**config.mk**
```make
export PLATFORM = asap7
export DESIGN_NAME = serial_frame_tx
export DESIGN_NICKNAME = d
export VERILOG_FILES = /design/src/rtl/serial_frame_tx_pkg.sv /design/src/rtl/serial_frame_tx_bit_timer.sv /design/src/rtl/serial_frame_tx.sv
export SDC_FILE = /design/constraint.sdc
export NUM_CORES = 1
export LEC_CHECK = 0
export ABC_AREA = 1
export BUFFER_PORTS_ARGS = -buffer_cell BUFx4_ASAP7_75t_R
export CAP_MARGIN = 5
export CORE_MARGIN = 1
export CORE_UTILIZATION = 45
export CORNER = BC
export DETAILED_ROUTE_END_ITERATION = 6
export PLACE_DENSITY = 0.7
export SLEW_MARGIN = 20
export SYNTH_ARGS = -nofsm -noshare
export SYNTH_HDL_FRONTEND = slang
export SYNTH_SLANG_ARGS = --single-unit
```
**constraint.sdc**
```tcl
# times in ps, capacitances in fF
create_clock -name CLK -period 230 [get_ports CLK]
set_input_delay 11.5 -clock CLK [delete_from_list [all_inputs] [get_ports CLK]]
set_output_delay 11.5 -clock CLK [all_outputs]
set_load 5 [all_outputs]
```
**src/rtl/serial_frame_tx_pkg.sv**
```systemverilog
// ============================================================================
// Module      : serial_frame_tx_pkg
// Description : Shared types and constants for the single-wire serial link
//               (framer state encoding, line levels, counter sizing helper).
// Revision    : 1.0 - initial release
// ============================================================================
`default_nettype none

package serial_frame_tx_pkg;

  // Framer states, 3-bit encoding shared with the receiver side.
  typedef enum logic [2:0] {
    IDLE   = 3'd0,
    START  = 3'd1,
    DATA   = 3'd2,
    PARITY = 3'd3,
    STOP   = 3'd4
  } state_e;

  // Line levels of the link.
  localparam logic LINE_IDLE = 1'b1;
  localparam logic START_LVL = 1'b0;
  localparam logic STOP_LVL  = 1'b1;

  // Ceiling log2; returns 0 for value <= 1.
  function automatic int clog2(input int value);
    int result;
    result = 0;
    while ((1 << result) < value) begin
      result = result + 1;
    end
    return result;
  endfunction

endpackage

`default_nettype wire

```
**src/rtl/serial_frame_tx_bit_timer.sv**
```systemverilog
// ============================================================================
// Module      : bit_timer
// Description : Bit-period timer for the serial link. Counts 0..CLKS_PER_BIT-1
//               and raises tick_o on the last clock of every bit period.
//               Holding clear_i keeps the count at 0 so a bit period starts
//               exactly on the first clock after clear_i drops.
// Revision    : 1.0 - initial release
// ============================================================================
`default_nettype none

module bit_timer
  import serial_frame_tx_pkg::*;
#(
  parameter int CLKS_PER_BIT = 4
) (
  input  logic CLK,
  input  logic RST,
  input  logic clear_i,
  output logic tick_o
);

  // Count width is at least one bit so CLKS_PER_BIT=1 still builds.
  localparam int TW = (clog2(CLKS_PER_BIT) > 0) ? clog2(CLKS_PER_BIT) : 1;
  localparam logic [TW-1:0] LAST = TW'(CLKS_PER_BIT - 1);

  logic [TW-1:0] count_q;
  logic [TW-1:0] count_d;

  // Last clock of the current bit period.
  assign tick_o = (count_q == LAST);

  // Next count: wrap on the last clock, hold at zero while cleared.
  always_comb begin
    count_d = count_q + TW'(1);
    if (clear_i || tick_o) begin
      count_d = '0;
    end
  end

  // Count register.
  always_ff @(posedge CLK) begin
    if (RST) begin
      count_q <= '0;
    end else begin
      count_q <= count_d;
    end
  end

endmodule

`default_nettype wire

```
**src/rtl/serial_frame_tx.sv**
```systemverilog
// ============================================================================
// Module      : serial_frame_tx
// Description : Parallel-in, serial-out framed transmitter. Sends start bit,
//               WIDTH data bits LSB first, optional even parity, stop bit,
//               each held for CLKS_PER_BIT clocks. TXD and DONE are registered.
// Revision    : 1.0 - initial release
// ============================================================================
`default_nettype none

module serial_frame_tx
  import serial_frame_tx_pkg::*;
#(
  parameter int WIDTH        = 8,
  parameter int CLKS_PER_BIT = 4,
  parameter bit PARITY_EN    = 1'b0
) (
  input  logic             CLK,
  input  logic             RST,
  input  logic [WIDTH-1:0] DIN,
  input  logic             LOAD,
  output logic             READY,
  output logic             TXD,
  output logic             BUSY,
  output logic             DONE
);

  localparam int BW = clog2(WIDTH + 1);
  localparam logic [BW-1:0] LAST_BIT = BW'(WIDTH - 1);

  state_e           state_q,  state_d;
  logic [WIDTH-1:0] shreg_q,  shreg_d;
  logic [BW-1:0]    bitcnt_q, bitcnt_d;
  logic             parity_q, parity_d;
  logic             txd_q,    txd_d;
  logic             done_q,   done_d;
  logic             bit_tick;

  // Timer is held clear while idle so the start bit gets a full period.
  bit_timer #(
    .CLKS_PER_BIT (CLKS_PER_BIT)
  ) u_bit_timer (
    .CLK     (CLK),
    .RST     (RST),
    .clear_i (state_q == IDLE),
    .tick_o  (bit_tick)
  );

  assign READY = (state_q == IDLE);
  assign BUSY  = ~READY;
  assign TXD   = txd_q;
  assign DONE  = done_q;

  // Next-state logic; txd_d is the line level for the coming bit period, so
  // TXD changes on the same edge as the state.
  always_comb begin
    state_d  = state_q;
    shreg_d  = shreg_q;
    bitcnt_d = bitcnt_q;
    parity_d = parity_q;
    txd_d    = txd_q;
    done_d   = 1'b0;
    unique case (state_q)
      IDLE: begin
        txd_d = LINE_IDLE;
        if (LOAD) begin
          state_d  = START;
          shreg_d  = DIN;
          parity_d = ^DIN;
          bitcnt_d = '0;
          txd_d    = START_LVL;
        end
      end
      START: begin
        if (bit_tick) begin
          state_d = DATA;
          txd_d   = shreg_q[0];
        end
      end
      DATA: begin
        if (bit_tick) begin
          if (bitcnt_q == LAST_BIT) begin
            if (PARITY_EN) begin
              state_d = PARITY;
              txd_d   = parity_q;
            end else begin
              state_d = STOP;
              txd_d   = STOP_LVL;
            end
          end else begin
            bitcnt_d = bitcnt_q + BW'(1);
            shreg_d  = shreg_q >> 1;
            txd_d    = shreg_d[0];
          end
        end
      end
      PARITY: begin
        if (bit_tick) begin
          state_d = STOP;
          txd_d   = STOP_LVL;
        end
      end
      STOP: begin
        if (bit_tick) begin
          state_d = IDLE;
          txd_d   = LINE_IDLE;
          done_d  = 1'b1;
        end
      end
      default: begin
        state_d = IDLE;
        txd_d   = LINE_IDLE;
      end
    endcase
  end

  // State and datapath registers; reset aborts any frame without DONE.
  always_ff @(posedge CLK) begin
    if (RST) begin
      state_q  <= IDLE;
      shreg_q  <= '0;
      bitcnt_q <= '0;
      parity_q <= 1'b0;
      txd_q    <= LINE_IDLE;
      done_q   <= 1'b0;
    end else begin
      state_q  <= state_d;
      shreg_q  <= shreg_d;
      bitcnt_q <= bitcnt_d;
      parity_q <= parity_d;
      txd_q    <= txd_d;
      done_q   <= done_d;
    end
  end

endmodule

`default_nettype wire
```
==> results by group <==
Run status
  – Status: finished, final reports clean

Die
  – IO Count: 15
  – Die Ht: 8.31 um
  – Core box area: roughly 39 um^2
  – Starting Density: 46.1%
  – Die Footprint: 69.1 um^2
  – # rows: 23
  – Die width: 8.31 um

Route
  – DR vias: 1212
  – Final WL: approximately 280 um
  – Via/cell ratio: approximately 5.7
  – Detailed Routing Iterations Pass 1: 2
  – DRC Markers: 0
  – ANT nets after route: 0
  – DR WL/cell: ~1.3 um
  – Initial drt markers: 14

Yosys
  – Cells after Synth: roughly 150
  – Dominant cell type by area after synthesis: DFFHQNx1
  – Syn_area_per_cell: 0.119 um^2
  – Register area share after synthesis: between 30% and 40%
  – Post-synth top area share: between 30% and 40%
  – Synth unique cells: 23
  – Number of synthesis warnings: 1
  – Cell Area, Synth: approximately 18 um^2
  – Area contributors post-synth: DFFHQNx1, AOI21x1, NAND2x1
  – Synthesized Nets: about 160
  – Main synth FF type: DFFHQNx1
  – Yosys reg bits: 19
  – Asr flop ratio synth: 0%

Timing
  – Max_slew headroom: around four fifths
  – Worst-Margin Slew: between 60 and 70 ps
  – Part of the cycle the worst path needs: 94.1%
  – Setup TNS: 0 ps
  – Final Setup Violations: 0
  – Pins Over Slew Limit: 0
  – Minimum clock period: around 220 ps
  – Clock skew: approximately 3.5 ps
  – F_max: between 4000 and 5000 MHz
  – RSZ-0062 raised after global routing: no
  – Fin. Hold Viols: 0
  – Final WS setup: approximately 14 ps
  – Final Hold Slack: ~3.5 ps

Global routing
  – M2 usage: between 10% and 20%
  – Global-route wire length before repair: 504 um
  – Vias in the first global route: around 1200
  – Largest net degree at the start of global routing: 16
  – GRT Resource Usage Total: 5.70%
  – GRT M4 Usage: between 2 and 2.5%
  – M3 usage: a little under an eighth
  – Gr ovfl total: 0
  – GR peak layer: M2

Pwr
  – Comb pwr share: around three fifths
  – P_sw: 411 uW
  – Switching Share: between 40 and 50%
  – Static Leak: roughly 0.013 uW
  – Reg power frac: approximately a quarter
  – PwrDens: between 40000 and 50000 nW/um^2
  – Max VDD drop: between 10 and 15 mV
  – Clock share of power: ~14%
  – P_int: around 460 uW
  – Total Power: 874 uW

Setup path
  – Most common cell on crit path: NAND2x2
  – Crit-path max cell delay: about 54 ps
  – Worst R2R Path Depth: 8
  – Worst path depth: 8
  – CP max-delay cell: DFFHQNx1
  – CP Buf/Inv Count: 0
  – Critical Path Sink Type: flop
  – Top fanout value on the critical path: 13
  – CP Cell Sequence: NAND2x2 -> NOR2x2 -> NAND2x2 -> NAND2x2 -> NOR2x2 -> NAND2x1 -> NAND2x1 -> NOR2x1
  – Setup CP Type: flop to flop
  – Required time of the critical path: around 260 ps
  – CP Data Arrival Time: 246 ps
  – CP delay by family, top: simple AND/OR/NAND/NOR gates
  – Setup crit start kind: flop

Final layout
  – Post-route cell area: 21.2 um^2
  – Area Overhead vs Synth: 18.4%
  – Layout Nets: 180
  – Antenna cell count: 0
  – Highest-count cells in the layout ignoring fill and taps: INVx1, DFFHQNx1, NAND2x1
  – Layout cell share with drive strength beyond 1: between 20% and 30%
  – Commonest non-fill, non-tap cell in the layout: INVx1

Placement
  – RePlAce Congestion: roughly 0.49
  – Post-DP HPWL: approximately 220 um
  – Setup WS pre-CTS: 12.4 ps
  – # port buffers: 14
  – Cell area reported after detailed placement: a little over 20 um^2

Worst hold path
  – Hold Crit Depth: 4
  – Hold Crit Class: input port to flop

Clocking
  – CTS tree: built
  – Register clock-pin slew on the reported worst setup and hold paths: 29 ps
  – CTS Buffer Depth: 2
  – Worst-skew pair later-pin latency: between 30 and 40 ps
  – Clock Sinks: 19
  – Root Buffer: BUFx2
  – H-Tree Depth: 1
  – CTS Buf Count: 3

Flow run
  – # Max-Cap Violations: 0
flip-flops by register name, indices dropped and copies added, names as in the netlist:
| name | flops |
|---|---|
| u_bit_timer.count_q | 2 |
| TXD | 1 |
| state_q | 3 |
| bitcnt_q | 4 |
| DONE | 1 |
| shreg_q | 8 |
stage by stage:
step	std cells	utilization, %
final	214	54.6
after CTS	214	54.6
after global placement	207	52.3
after floorplan	151	-
after global routing	214	54.6
after detailed placement	207	52.3
kinds of logic after synthesis:
kind of cell    count (synthesis)  synth area share [%]
simple gates                   55                  31.1
buf+inv                        31                  9.43
xor+xnor                        1                 0.894
flops                          19                  30.9
compound gates                 45                  27.7
worst paths after layout:
path / start / end / slack, ps
max: state_q[0] / bitcnt_q[3] / 14
max reg2reg: state_q[0] / bitcnt_q[3] / 14
min reg2reg: shreg_q[2] / shreg_q[2] / 45
min: DIN[7] / shreg_q[7] / 4
metal layers:
| metal | share of wire [%] | wire length (um) | vias up |
|---|---|---|---|
| M1 | - | - | 515 |
| M2 | 39 | 109 | 641 |
| M3 | 52 | 145 | 42 |
| M4 | 6.4 | 18 | 14 |
| M5 | 2.8 | 8 | 0 |
| M6 | 0 | 0 | 0 |
| M7 | 0 | 0 | - |
layout make-up:
class                           instances  area (um^2)
Timing Repair Buffer                   20         1.91
Multi-Input combinational cell        101         10.7
Inverter                               24         1.08
Sequential cell                        19         5.54
Tap cell                               46         1.34
Fill cell                             221         17.7
Clock buffer                            4        0.656
power by group through the flow:
stage                     Combinational, uW  Sequential [uW]  Clock (uW)
after floorplan                         486              225           0
after global placement                  519              235           0
after detailed placement                523              236           0
after CTS                               527              230         122
after global routing                    548              233         125
final                                   524              230         120
synth_stat cells, types with 2 or more instances:
cell / number
NOR2x2: 3
NOR3x1: 3
NAND2x1: 18
OAI21x1: 12
BUFx2: 4
AND3x1: 2
BUFx3: 2
DFFHQNx1: 19
AO21x1: 13
OA21x2: 3
NAND3x1: 2
AND2x2: 12
NOR2x1: 10
NAND2x2: 3
INVx1: 23
AOI211x1: 2
AOI21x1: 14
worst min-delay path, stage by stage:
cell    delay, ps
BUFx4          15
INVx1           5
OA21x2         15
NOR2x1          6
what timing repair did:
item	in CTS	in global routing
setup buffers	0	0
endpoints found under the hold margin	12	0
hold buffers	3	0
gates resized for setup	0	0
No activity file was read; power rests on OpenSTA's default activity.
